File: config.mk
export PLATFORM = ihp-sg13g2
export DESIGN_NAME = mac_tx_arbiter
export DESIGN_NICKNAME = d
export VERILOG_FILES = /design/src/rtl/eth_pkg.sv /design/src/rtl/rr_arb2.sv /design/src/rtl/mac_tx_arbiter.sv
export SDC_FILE = /design/constraint.sdc
export NUM_CORES = 1
export LEC_CHECK = 0
export BUFFER_PORTS_ARGS = -buffer_cell sg13g2_buf_2
export CORE_MARGIN = 22
export CORE_UTILIZATION = 52
export DETAILED_ROUTE_END_ITERATION = 7
export GPL_TIMING_DRIVEN = 0
export PLACE_DENSITY = 0.86
export SYNTH_ARGS = -nofsm -noshare
export SYNTH_HDL_FRONTEND = slang
export SYNTH_SLANG_ARGS = --single-unit
File: constraint.sdc
create_clock -name i_clk -period 10.5 [get_ports i_clk]
set_input_delay 1.05 -clock i_clk [delete_from_list [all_inputs] [get_ports i_clk]]
set_output_delay 1.05 -clock i_clk [all_outputs]
set_load 0.01 [all_outputs]
File: src/rtl/eth_pkg.sv
// Shared Ethernet TX definitions.
// Holds the AXIS width constants, the TX arbiter state encoding and the
// bit positions of the fields packed into the 80-bit MAC user sideband
// {len[15:0], src_mac[47:0], type[15:0]}.
package eth_pkg;

  localparam int DATA_W     = 64;
  localparam int KEEP_W     = 8;
  localparam int MAC_USER_W = 80;

  localparam int USER_TYPE_LSB = 0;
  localparam int USER_TYPE_W   = 16;
  localparam int USER_MAC_LSB  = 16;
  localparam int USER_MAC_W    = 48;
  localparam int USER_LEN_LSB  = 64;
  localparam int USER_LEN_W    = 16;

  typedef enum logic [1:0] {
    IDLE = 2'd0,
    SEND = 2'd1,
    DROP = 2'd2,
    GAP  = 2'd3
  } arb_state_t;

  function automatic logic [USER_LEN_W-1:0] user_len(input logic [MAC_USER_W-1:0] user);
    return user[USER_LEN_LSB +: USER_LEN_W];
  endfunction

  function automatic logic [USER_TYPE_W-1:0] user_type(input logic [MAC_USER_W-1:0] user);
    return user[USER_TYPE_LSB +: USER_TYPE_W];
  endfunction

endpackage

File: src/rtl/rr_arb2.sv
// Two-requester round-robin grant logic.
// The grant is combinational from the request vector and the remembered
// last winner; the last winner only moves when the owner pulses i_update,
// so a caller can hold a grant for a whole transaction (frame) and commit
// the round-robin pointer when that transaction completes.
//
// Ports:
//   i_clk, i_rst    clock, asynchronous active-high reset
//   i_req[1:0]      request per port
//   i_update        commit strobe for the round-robin pointer
//   i_update_grant  one-hot port being committed as last winner
//   o_grant[1:0]    one-hot grant, 0 when nothing requests
module rr_arb2 (
  input  logic       i_clk,
  input  logic       i_rst,
  input  logic [1:0] i_req,
  input  logic       i_update,
  input  logic [1:0] i_update_grant,
  output logic [1:0] o_grant
);

  // Index of the port that won last; resets to 1 so port 0 wins the
  // first contention.
  logic r_last_grant;

  always_ff @(posedge i_clk or posedge i_rst) begin
    if (i_rst) begin
      r_last_grant <= 1'b1;
    end else if (i_update) begin
      r_last_grant <= i_update_grant[1];
    end
  end

  always_comb begin
    o_grant = 2'b00;
    unique case (i_req)
      2'b01:   o_grant = 2'b01;
      2'b10:   o_grant = 2'b10;
      2'b11:   o_grant = r_last_grant ? 2'b01 : 2'b10;
      default: o_grant = 2'b00;
    endcase
  end

endmodule

File: src/rtl/mac_tx_arbiter.sv
// Frame-level round-robin arbiter sharing the MAC TX AXIS channel between
// the ARP engine (port 0) and the IP TX engine (port 1).
// The MAC has no ready, so only the sources are back-pressured. A frame
// is never interleaved with another, a minimum idle gap follows every
// frame, and a source that stalls mid-frame for too long has its frame
// terminated with an empty last beat and the remainder swallowed.
//
// Ports:
//   i_clk, i_rst           clock, asynchronous active-high reset
//   s0_axis_*              ARP source (data/user/keep/last/valid, ready out)
//   s1_axis_*              IP TX source (same layout)
//   m_axis_mac_*           registered stream to the MAC (no ready)
//   o_grant[1:0]           one-hot owner of the current frame, 0 when idle
//   o_abort                one-cycle pulse alongside the abort beat
//
// state | meaning
// ------+---------------------------------------------------------------
// IDLE  | no owner; arbitrate among valid sources
// SEND  | owner's beats forwarded one cycle later; stall timer running
// DROP  | frame aborted; owner's beats consumed until its last, no output
// GAP   | forced idle after a frame, all readies low, then back to IDLE
module mac_tx_arbiter
  import eth_pkg::*;
#(
  parameter int P_IFG_CYCLES  = 1,
  parameter int P_GAP_TIMEOUT = 16
) (
  input  logic                  i_clk,
  input  logic                  i_rst,

  input  logic [DATA_W-1:0]     s0_axis_data,
  input  logic [MAC_USER_W-1:0] s0_axis_user,
  input  logic [KEEP_W-1:0]     s0_axis_keep,
  input  logic                  s0_axis_last,
  input  logic                  s0_axis_valid,
  output logic                  s0_axis_ready,

  input  logic [DATA_W-1:0]     s1_axis_data,
  input  logic [MAC_USER_W-1:0] s1_axis_user,
  input  logic [KEEP_W-1:0]     s1_axis_keep,
  input  logic                  s1_axis_last,
  input  logic                  s1_axis_valid,
  output logic                  s1_axis_ready,

  output logic [DATA_W-1:0]     m_axis_mac_data,
  output logic [MAC_USER_W-1:0] m_axis_mac_user,
  output logic [KEEP_W-1:0]     m_axis_mac_keep,
  output logic                  m_axis_mac_last,
  output logic                  m_axis_mac_valid,

  output logic [1:0]            o_grant,
  output logic                  o_abort
);

  // Stall timer fires while holding P_GAP_TIMEOUT-1, i.e. on the
  // P_GAP_TIMEOUT-th consecutive idle cycle of the owner.
  localparam logic [7:0] GAP_TC   = 8'(P_GAP_TIMEOUT - 1);
  // Inter-frame timer counts down to zero; GAP therefore lasts
  // P_IFG_CYCLES+1 cycles, which with the registered grant and the
  // output register yields last-to-first spacing of P_IFG_CYCLES+3.
  localparam logic [3:0] IFG_LOAD = 4'(P_IFG_CYCLES);

  arb_state_t state_q, state_d;
  logic [1:0] grant_q, grant_d;
  logic [7:0] gap_cnt_q, gap_cnt_d;
  logic [3:0] ifg_cnt_q, ifg_cnt_d;

  logic [1:0] arb_grant;
  logic       arb_update;
  logic       beat_load;
  logic       abort_fire;

  // Beat of the current owner; only meaningful in SEND/DROP.
  logic                  g_sel;
  logic                  g_valid;
  logic                  g_last;
  logic [DATA_W-1:0]     g_data;
  logic [MAC_USER_W-1:0] g_user;
  logic [KEEP_W-1:0]     g_keep;

  assign g_sel   = grant_q[1];
  assign g_valid = g_sel ? s1_axis_valid : s0_axis_valid;
  assign g_last  = g_sel ? s1_axis_last  : s0_axis_last;
  assign g_data  = g_sel ? s1_axis_data  : s0_axis_data;
  assign g_user  = g_sel ? s1_axis_user  : s0_axis_user;
  assign g_keep  = g_sel ? s1_axis_keep  : s0_axis_keep;

  rr_arb2 u_rr_arb2 (
    .i_clk          (i_clk),
    .i_rst          (i_rst),
    .i_req          ({s1_axis_valid, s0_axis_valid}),
    .i_update       (arb_update),
    .i_update_grant (grant_q),
    .o_grant        (arb_grant)
  );

  always_ff @(posedge i_clk or posedge i_rst) begin
    if (i_rst) begin
      state_q   <= IDLE;
      grant_q   <= 2'b00;
      gap_cnt_q <= 8'd0;
      ifg_cnt_q <= 4'd0;
    end else begin
      state_q   <= state_d;
      grant_q   <= grant_d;
      gap_cnt_q <= gap_cnt_d;
      ifg_cnt_q <= ifg_cnt_d;
    end
  end

  always_comb begin
    state_d       = state_q;
    grant_d       = grant_q;
    gap_cnt_d     = gap_cnt_q;
    ifg_cnt_d     = ifg_cnt_q;
    arb_update    = 1'b0;
    beat_load     = 1'b0;
    abort_fire    = 1'b0;
    s0_axis_ready = 1'b0;
    s1_axis_ready = 1'b0;

    unique case (state_q)
      IDLE: begin
        if (arb_grant != 2'b00) begin
          grant_d   = arb_grant;
          gap_cnt_d = 8'd0;
          state_d   = SEND;
        end
      end

      SEND: begin
        s0_axis_ready = grant_q[0];
        s1_axis_ready = grant_q[1];
        if (g_valid) begin
          beat_load = 1'b1;
          gap_cnt_d = 8'd0;
          if (g_last) begin
            arb_update = 1'b1;
            grant_d    = 2'b00;
            ifg_cnt_d  = IFG_LOAD;
            state_d    = GAP;
          end
        end else if (gap_cnt_q == GAP_TC) begin
          abort_fire = 1'b1;
          gap_cnt_d  = 8'd0;
          state_d    = DROP;
        end else begin
          gap_cnt_d = gap_cnt_q + 8'd1;
        end
      end

      DROP: begin
        s0_axis_ready = grant_q[0];
        s1_axis_ready = grant_q[1];
        if (g_valid && g_last) begin
          arb_update = 1'b1;
          grant_d    = 2'b00;
          ifg_cnt_d  = IFG_LOAD;
          state_d    = GAP;
        end
      end

      GAP: begin
        if (ifg_cnt_q == 4'd0) begin
          state_d = IDLE;
        end else begin
          ifg_cnt_d = ifg_cnt_q - 4'd1;
        end
      end

      default: state_d = IDLE;
    endcase
  end

  assign o_grant = grant_q;

  // Output register stage. Data/user/keep hold between beats so the abort
  // beat can reuse the user of the last forwarded beat.
  always_ff @(posedge i_clk or posedge i_rst) begin
    if (i_rst) begin
      m_axis_mac_data  <= '0;
      m_axis_mac_user  <= '0;
      m_axis_mac_keep  <= '0;
      m_axis_mac_last  <= 1'b0;
      m_axis_mac_valid <= 1'b0;
      o_abort          <= 1'b0;
    end else begin
      m_axis_mac_valid <= beat_load | abort_fire;
      m_axis_mac_last  <= beat_load ? g_last : abort_fire;
      o_abort          <= abort_fire;
      if (beat_load) begin
        m_axis_mac_data <= g_data;
        m_axis_mac_user <= g_user;
        m_axis_mac_keep <= g_keep;
      end else if (abort_fire) begin
        m_axis_mac_data <= '0;
        m_axis_mac_keep <= '0;
      end
    end
  end

endmodule

==> results of run 1 <==
## cell usage in the layout, fill, tap and decap left out, drive strengths merged
| cell | netlist | final |
|---|---|---|
| nor4 | 5 | 5 |
| a21o | 4 | 4 |
| a22oi | 1 | 1 |
| nor3 | 5 | 5 |
| and2 | 152 | 152 |
| xnor2 | 7 | 7 |
| buf | 84 | 705 |
| nand3b | 73 | 73 |
| a221oi | 1 | 1 |
| a21oi | 159 | 159 |
| nand4 | 3 | 3 |
| mux2 | 2 | 2 |
| nand3 | 6 | 6 |
| nand2 | 87 | 87 |
| or3 | 3 | 3 |
| nor2b | 2 | 2 |
| or2 | 3 | 3 |
| nor2 | 15 | 15 |
| and3 | 1 | 1 |
| or4 | 3 | 3 |
| inv | 9 | 21 |
| o21ai | 162 | 162 |
| nand2b | 5 | 5 |
| dfrbpq | 172 | 172 |
## cells by family after synthesis
group / Yosys count / share of synthesized area, %
compound gates: 327 / 18.9
xor+xnor: 7 / 0.641
buf+inv: 93 / 5.39
flops: 172 / 53.2
mux: 2 / 0.229
simple gates: 363 / 21.7
## power breakdown
part	switching (mW)	internal (mW)	total [mW]
logic	0.657	0.432	1.09
clock network	0.213	0.455	0.669
registers	0.100	1.30	1.40
total	0.971	2.19	3.16
## synth_stat cells, types with 2 or more instances
| master | number | area (um^2) |
|---|---|---|
| o21ai_1 | 162 | 1470 |
| buf_1 | 42 | 305 |
| nor3_1 | 4 | 36.3 |
| or2_1 | 3 | 27.2 |
| nand3_1 | 6 | 54.4 |
| dfrbpq_1 | 172 | 8430 |
| nand2b_1 | 5 | 45.4 |
| nor2_1 | 15 | 109 |
| nor4_1 | 4 | 43.5 |
| nand3b_1 | 73 | 927 |
| and2_1 | 152 | 1380 |
| nor2b_1 | 2 | 18.1 |
| a21oi_1 | 159 | 1440 |
| a21o_1 | 4 | 50.8 |
| inv_1 | 9 | 49.0 |
| nand4_1 | 3 | 32.7 |
| or3_1 | 3 | 38.1 |
| buf_2 | 30 | 272 |
| or4_1 | 3 | 43.5 |
| xnor2_1 | 7 | 102 |
| nand2_1 | 87 | 631 |
| buf_4 | 6 | 87.1 |
| buf_8 | 6 | 142 |
| mux2_1 | 2 | 36.3 |
## worst min path at each step
stage	startpoint	endpoint
after CTS	m_axis_mac_user[70]	m_axis_mac_user[70]
final	m_axis_mac_user[24]	m_axis_mac_user[24]
after global routing	m_axis_mac_user[26]	m_axis_mac_user[26]
after detailed placement	m_axis_mac_user[70]	m_axis_mac_user[70]
after floorplan	ifg_cnt_q[3]	ifg_cnt_q[3]
after global placement	m_axis_mac_user[2]	m_axis_mac_user[2]
## cell type report
class                           instances  area share, %
Buffer                                 84           3.59
Timing Repair Buffer                  572           22.3
Clock inverter                         12          0.291
Sequential cell                       172           37.6
Multi-Input combinational cell        699           29.3
Clock buffer                           49           6.71
Inverter                                9          0.219
## critical path: stages (launching register included)
cell and delay (ns):
dfrbpq_1 0.18, buf_4 0.10, inv_1 0.04, buf_1 0.15
buf_1 0.29, buf_1 0.17, buf_1 0.18, nor2_1 0.07
buf_2 0.10
## registers in the layout (all words and copies together) (netlist names)
register	flops
state_q	2
m_axis_mac_valid	1
u_rr_arb2.r_last_grant	1
m_axis_mac_user	80
o_grant	2
m_axis_mac_last	1
ifg_cnt_q	4
gap_cnt_q	8
m_axis_mac_keep	8
o_abort	1
m_axis_mac_data	64
## stage by stage
step	utilization (%)	cell area (um^2)
final	75.6	22400
after global placement	67.7	20100
after global routing	75.6	22400
after CTS	75.6	22400
after detailed placement	70.3	20800
after floorplan	-	15800
## routing by layer
metal / part of all wire, % / vias up / GRT usage [%]
Metal1: - / 4729 / -
Metal2: 49 / 4629 / 35.6
Metal3: 46 / 339 / 23.4
Metal4: 4.8 / 2 / 0.991
Metal5: 0.0037 / - / 0
==> out/summary.txt, run 1 <==
Outcome: finished, violations left
Failing checks: max-fanout violations
Layout fillers: 1268
Gpl congestion: 0.679
Pins over their fanout limit: 1
Setup violations, final: 0
Pleak: 645 nW
Antenna-violating nets left: 0
CTS max path bufs: 3
Routed Metal3 length: 24.9 mm
Overall routed net length: 54.2 mm
Startpoint Class: register
Width of the die: 219 um
WHS Path Cells: 2
Port bufs: 466
Distinct cells, synth: 29
Layout Area Growth over Synthesis: 41.4%
Syn Inst Count: 964
# resized after CTS: 0
DR WL/cell: 33.9 um
Die area: 47800 um^2
Power per cell area: 141 nW/um^2
Num CTS Buffers: 49
Register area share after synthesis: 53.2%
DR pass1 iterations: 5
Critical Path End Type: output pin
Arrival @ worst endpoint: 1.65 ns
First-pass GRT wire length: 77.1 mm
WL Metal2: 26.7 mm
Netlist Area Pre-Place: 15800 um^2
Setup Crit Path Kind: register to output pin
Max Slew Vio Count: 0
Crit path from: o_grant[1]
Syn nets: 1274
Worst r2r src: o_grant[1]
Final cell count without fillers: 1597
Crit path max fanout: 8
Area of the core: 29600 um^2
Worst setup margin: 7.80 ns
Worst slew margin: 88.3%
Worst VDD drop: 2.30 mV
Fmax: 0.370 GHz
Die Y: 219 um
Synth Warn #: 1
Drt drc: 0
Largest net degree at the start of global routing: 17
Clk pin slew, worst setup/hold paths: 0.03 ns
Grt ovf: 0
Root Buffer: buf_8
Reg2reg setup slack: 8.67 ns
Setup total negative slack: 0 ns
Site row count: 45
Post-CTS Setup Repair Bufs: 0
Storage element area: 8430 um^2
Share of layout cells above drive strength 1: 35.0%
Ports: 469
Iter 0 DRT Violations: 625
Overall power: 3.16 mW
Clock latency on the worst-skew pair: 0.37 ns
Worst Setup EP: s1_axis_ready
Crit path required time: 9.45 ns
Reg2reg path depth: 10
Sink Count: 172
DP Worst Slack: 7.71 ns
Max H-tree Level: 5
Hold_ws: 0.281 ns
Multi-input gate area: 6560 um^2
Vias in the first global route: 9661
FF+latch count, synth: 172
R2R Path End: m_axis_mac_data[1]
Worst-margin pin slew: 0.295 ns
Total GRT Usage: 14.6%
Initial core utilization: 53.5%
DPL Wire Length: 45.1 mm
Vias: 9699
Clk_skew: 0.00377 ns
Min-Delay Path Class: register to register
Synthesized area per cell: 16.4 um^2
Final hold violation count: 0
Nets: 1897
Ys flop type: dfrbpq_1
Drt via density: 6.07
CTS tree: done
Max Cap Viol: 0
Dpl cells: 1536
Initial antenna violation count: 0
Final period util: 25.7%
Metal4 wire len: 2.59 mm
Setup repair after global routing missed its margin: no
Fin crit period: 2.70 ns
Diode count: 0
Tap Count: 0
CTS Hold Buffers Added: 0
Power figures use the tool's default switching activity.
==> run 2: changes to the inputs <==
--- a/config.mk
+++ b/config.mk
@@ -7,10 +7,10 @@
 export LEC_CHECK = 0
 export BUFFER_PORTS_ARGS = -buffer_cell sg13g2_buf_2
 export CORE_MARGIN = 22
-export CORE_UTILIZATION = 52
+export CORE_UTILIZATION = 44
 export DETAILED_ROUTE_END_ITERATION = 7
 export GPL_TIMING_DRIVEN = 0
-export PLACE_DENSITY = 0.86
+export PLACE_DENSITY = 0.77
 export SYNTH_ARGS = -nofsm -noshare
 export SYNTH_HDL_FRONTEND = slang
 export SYNTH_SLANG_ARGS = --single-unit
==> constraint.sdc (replaced) <==
create_clock -name i_clk -period 2.18 [get_ports i_clk]
set_input_delay 0.218 -clock i_clk [delete_from_list [all_inputs] [get_ports i_clk]]
set_output_delay 0.218 -clock i_clk [all_outputs]
set_load 0.01 [all_outputs]
==> out/summary.txt, run 2 (synthesis results as in run 1) <==
Outcome: finished, violations left
Failing checks: max-fanout violations
Startpoint Class: register
Pleak: 1000 nW (+55%)
Ports: 469 (unchanged)
Worst path slowest cell: buf_1
Fin crit period: 1.91 ns
Total GRT Usage: 12.8% (-1.9 points)
Core Util, Final: 62.6% (-13 points)
Layout Area Growth over Synthesis: 41.5% (about the same)
Storage element area: 8430 um^2 (unchanged)
WL Metal2: 27.2 mm (+1.9%)
Worst-margin pin slew: 0.330 ns (+0.0350 ns)
CTS Hold Buffers Added: 0 (unchanged)
Post-CTS Setup Repair Bufs: 0 (unchanged)
Width of the die: 234 um (+7.0%)
Share of layout cells above drive strength 1: 35.0% (about the same)
First-pass GRT wire length: 77.3 mm (+0.31%)
Setup Crit Path Kind: register to output pin
Most frequent CP cell: buf_1
Initial core utilization: 44.2% (-9.2 points)
Diode count: 0 (unchanged)
Num CTS Buffers: 49 (unchanged)
Largest net degree at the start of global routing: 17 (unchanged)
Nets: 1899 (+0.11%)
Max Slew Vio Count: 0 (unchanged)
Design area: 22400 um^2 (about the same)
Worst slew margin: 86.9% (-1.4 points)
Placed standard-cell area: 20900 um^2 (about the same)
Setup repair after global routing missed its margin: no
Max reg flops: 80 (unchanged)
Vias: 9495 (-2.1%)
Clk pin slew, worst setup/hold paths: 0.03 ns (about the same)
Drt via density: 5.94 (-2.2%)
Antenna-violating nets left: 0 (unchanged)
Critical Path, Cell by Cell: buf_4 > inv_1 > buf_1 > buf_1 > buf_1 > buf_1 > nor2_1 > buf_2
Clk_skew: 0.0138 ns (+0.0100 ns)
Crit path max fanout: 8 (unchanged)
Crit path required time: 1.96 ns (-7.49 ns)
Worst VDD drop: 15.9 mV (+590%)
Site row count: 50 (+11%)
Leading cell types in the layout, fill and taps excluded: buf_2 (496), dfrbpq_1 (172), o21ai_1 (162)
Drt drc: 0 (unchanged)
Area of the core: 35800 um^2 (+21%)
Vias in the first global route: 9774 (+1.2%)
Largest regs: m_axis_mac_user: 80 flops, m_axis_mac_data: 64 flops
Tap Count: 0 (unchanged)
Min-Delay Path Class: primary input to register
Power per cell area: 679 nW/um^2 (+380%)
Sink Count: 172 (unchanged)
Die Y: 234 um (+7.0%)
Max H-tree Level: 5 (unchanged)
Top reg by flops: m_axis_mac_user
Commonest non-fill, non-tap cell in the layout: buf_2
Clock latency on the worst-skew pair: 0.38 ns (about the same)
CTS tree: done
# resized after CTS: 0 (unchanged)
Multi-input gate area: 6560 um^2 (unchanged)
Fmax: 0.525 GHz
Root Buffer: buf_8
Max Used Layer: Metal4
Port bufs: 466 (unchanged)
Die area: 54600 um^2 (+14%)
Crit-path max cell delay: 0.30 ns (about the same)
CTS max path bufs: 3 (unchanged)
Layout fillers: 1878 (+48%)
Metal4 wire len: 1.54 mm (-40%)
Pins over their fanout limit: 1 (unchanged)
Overall routed net length: 54.3 mm (+0.26%)
Critical Path End Type: output pin
Gpl congestion: 0.631 (-7.1%)
Routed Metal3 length: 25.6 mm (+2.8%)
Grt ovf: 0 (unchanged)
Arrival @ worst endpoint: 1.69 ns (+0.04 ns)
Final hold violation count: 0 (unchanged)
Setup violations, final: 0 (unchanged)
DR WL/cell: 34.0 um (+0.13%)
Hold_ws: 0.0568 ns (-0.224 ns)
Max Cap Viol: 0 (unchanged)
Final period util: 87.4%
DR pass1 iterations: 4 (-1)
Initial antenna violation count: 0 (unchanged)
Iter 0 DRT Violations: 625 (unchanged)
DPL Wire Length: 45.8 mm (+1.6%)
==> run 2: worst max-delay path: cells and delay by family (launching register included) <==
kind | cells | cell delay, ns
buf+inv | 7 | 1.07
flops | 1 | 0.18
simple gates | 1 | 0.07
==> run 2: power by group <==
| group | internal (mW) | switching, mW |
|---|---|---|
| clock | 2.19 | 1.08 |
| sequential | 6.27 | 0.465 |
| combinational | 2.08 | 3.14 |
==> run 2: worst paths after layout <==
kind                                      from                   to  slack, ns  cells past startpoint
max                                 o_grant[1]        s1_axis_ready       0.27                      8
min reg2reg                m_axis_mac_user[28]  m_axis_mac_user[28]       0.28                      2
max in group asynchronous                i_rst  m_axis_mac_data[54]       1.06                      6
min in group asynchronous                i_rst  m_axis_mac_user[40]       0.26                      3
max reg2reg                         o_grant[1]  m_axis_mac_user[64]       0.35                      9
min                           s0_axis_data[42]  m_axis_mac_data[42]       0.06                      3
==> run 2: cell type report <==
class	count	area share, %
clock inverter	12	0.291
inverter	9	0.227
multi-input combinational	699	29.3
buffer	84	3.59
timing repair buffer	574	22.3
clock buffer	49	6.71
sequential	172	37.6
==> run 2: layer usage <==
layer / vias up / global-route usage (%)
Metal1: 4720 / -
Metal2: 4532 / 30.6
Metal3: 243 / 21.3
Metal4: 0 / 0.129
Metal5: - / 0
==> run 2: stage by stage <==
| step | cells | total power [mW] | setup WS [ns] | TNS (ns) |
|---|---|---|---|---|
| global route | 1599 | 16.0 | 0.0953 | 0 |
| floorplan | 964 | 9.30 | 0.266 | 0 |
| global placement | 1430 | 11.5 | -0.418 | -59.53 |
| finish | 1599 | 15.2 | 0.275 | 0 |
| CTS | 1599 | 15.2 | 0.224 | 0 |
| detailed placement | 1538 | 12.0 | 0.196 | 0 |
==> run 3: changes to the inputs <==
==> constraint.sdc (replaced) <==
create_clock -name i_clk -period 1.6 [get_ports i_clk]
set_input_delay 0.16 -clock i_clk [delete_from_list [all_inputs] [get_ports i_clk]]
set_output_delay 0.16 -clock i_clk [all_outputs]
set_load 0.01 [all_outputs]
==> out/summary.txt, run 3 (synthesis results as in run 1) <==
Outcome: finished, violations left
Failing checks: max-fanout violations
Die area: 54600 um^2 (unchanged)
Drt via density: 5.96 (+0.31%)
Antenna-violating nets left: 0 (unchanged)
Largest net degree at the start of global routing: 17 (unchanged)
Clk pin slew, worst setup/hold paths: 0.03 ns (about the same)
WL Metal2: 28.4 mm (+4.6%)
Vias: 9977 (+5.1%)
Pleak: 956 nW (-4.7%)
Storage element area: 8430 um^2 (unchanged)
CTS tree: done
Worst path slowest cell: mux2_2
Crit path buf inv count: 5 (-2)
Max Slew Vio Count: 0 (unchanged)
Largest regs: m_axis_mac_user: 80 flops, m_axis_mac_data: 64 flops
Share of layout cells above drive strength 1: 35.5% (+0.50 points)
Gpl congestion: 0.635 (+0.67%)
Top reg by flops: m_axis_mac_user
Root Buffer: buf_8
Final period util: 96.3%
Iter 0 DRT Violations: 637 (+1.9%)
Port bufs: 466 (unchanged)
Multi-input gate area: 6560 um^2 (about the same)
Pins over their fanout limit: 1 (unchanged)
Layout Area Growth over Synthesis: 50.3%
Overall routed net length: 57.5 mm (+5.9%)
Max Cap Viol: 0 (unchanged)
Initial core utilization: 44.2% (unchanged)
Total GRT Usage: 13.3% (+0.53 points)
Crit-path max cell delay: 0.21 ns (-0.09 ns)
Initial antenna violation count: 0 (unchanged)
DPL Wire Length: 45.5 mm (-0.56%)
Max H-tree Level: 5 (unchanged)
Drt drc: 0 (unchanged)
Grt ovf: 0 (unchanged)
DP Worst Slack: -0.341 ns (-0.538 ns)
Area of the core: 35800 um^2 (unchanged)
Layout fillers: 1738 (-7.5%)
Commonest non-fill, non-tap cell in the layout: buf_2
Num CTS Buffers: 49 (unchanged)
Fin crit period: 1.54 ns
Worst slew margin: 89.4% (+2.6 points)
Max reg flops: 80 (unchanged)
Startpoint Class: register
Sink Count: 172 (unchanged)
Metal4 wire len: 2.38 mm (+54%)
Leading cell types in the layout, fill and taps excluded: buf_2 (518), dfrbpq_1 (172), o21ai_1 (162)
Worst VDD drop: 14.1 mV (-12%)
Diode count: 0 (unchanged)
Clock latency on the worst-skew pair: 0.37 ns (about the same)
Site row count: 50 (unchanged)
Critical Path End Type: register
Critical Path, Cell by Cell: buf_4 > mux2_2 > nor4_2 > buf_8 > buf_4 > buf_8 > buf_1 > nand3b_1 > o21ai_1
Final hold violation count: 0 (unchanged)
DR WL/cell: 34.3 um (+1.1%)
Core Util, Final: 66.4% (+3.9 points)
Power per cell area: 888 nW/um^2 (+31%)
Ports: 469 (unchanged)
Crit path required time: 1.85 ns (-0.11 ns)
Setup Crit Path Kind: register to register
DR pass1 iterations: 5 (+1)
First-pass GRT wire length: 80.8 mm (+4.5%)
Clk_skew: 0.0110 ns (-0.00282 ns)
Width of the die: 234 um (unchanged)
Routed Metal3 length: 26.7 mm (+4.3%)
Cell family with most CP delay: buffers and inverters
Crit path max fanout: 8 (unchanged)
Die Y: 234 um (unchanged)
Tap Count: 0 (unchanged)
Fmax: 0.649 GHz
Setup violations, final: 0 (unchanged)
CTS max path bufs: 3 (unchanged)
Arrival @ worst endpoint: 1.79 ns (+0.10 ns)
Vias in the first global route: 10144 (+3.8%)
Worst setup margin: 0.0588 ns (-0.216 ns)
Min-Delay Path Class: primary input to register
Worst-margin pin slew: 0.265 ns (-0.0643 ns)
Nets: 1975 (+4.0%)
-- run 3: cell count changes in the layout (fill, tap and decap cells not counted), sizes merged --
cell         before  now
buf             707  708
dlygate4sd3       0   75
-- run 3: layout make-up --
class,instances,share of cell area (%)
Buffer,84,3.44
Clock buffer,49,6.32
Clock inverter,12,0.274
Inverter,9,0.229
Multi-Input combinational cell,699,27.6
Sequential cell,172,35.4
Timing Repair Buffer,650,26.8
-- run 3: worst paths after layout --
path,from,cells after the start,endpoint,slack [ns]
worst max-delay path,o_grant[1],9,m_axis_mac_data[47],0.06
worst min-delay path,s0_axis_user[26],3,m_axis_mac_user[26],0.02
worst max register to register,o_grant[1],9,m_axis_mac_data[47],0.06
worst min register to register,m_axis_mac_user[75],2,m_axis_mac_user[75],0.28
max in group asynchronous,i_rst,6,m_axis_mac_data[49],0.59
min in group asynchronous,i_rst,3,m_axis_mac_user[22],0.23
-- run 3: metrics by stage --
step | cells | TNS (ns) | hold WS, ns | cell area (um^2) | total power, mW
6_report | 1675 | 0 | 0.0185 | 23800 | 21.1
5_1_grt | 1675 | -0.0145 | 0.00171 | 23800 | 22.1
4_1_cts | 1661 | 0 | 0.0000167 | 23500 | 20.9
3_5_place_dp | 1536 | -27.64 | 0.276 | 20800 | 16.3
3_3_place_gp | 1430 | 0 | 0.270 | 20100 | 15.7
2_1_floorplan | 964 | 0 | 0.265 | 15800 | 12.7
-- run 3: worst register-to-register path, stage delays in order, from the launching register on --
cell and delay [ns]:
dfrbpq_1 0.18, buf_4 0.11, mux2_2 0.21, nor4_2 0.21
buf_8 0.14, buf_4 0.15, buf_8 0.10, buf_1 0.14
nand3b_1 0.11, o21ai_1 0.06
-- run 3: report_power, final --
group          switching, mW  total (mW)  internal [mW]
Clock                   1.47        4.46           2.99
Sequential             0.662        9.21           8.54
Combinational           4.40        7.48           3.08
-- run 3: what timing repair did --
action	4_1_cts	5_1_grt
hold buffers	63	12
pin swaps	1	1
gates cloned	0	0
setup endpoints to repair	128	126
endpoints found under the hold margin	63	12
resized for setup	19	30
setup buffers	1	1
-- run 3: routing by layer --
metal,share of wire (%),up-vias,track usage [%]
Metal1,-,4855,-
Metal2,49,4769,31.9
Metal3,46,351,22.0
Metal4,4.1,2,0.450
Metal5,0.012,-,0
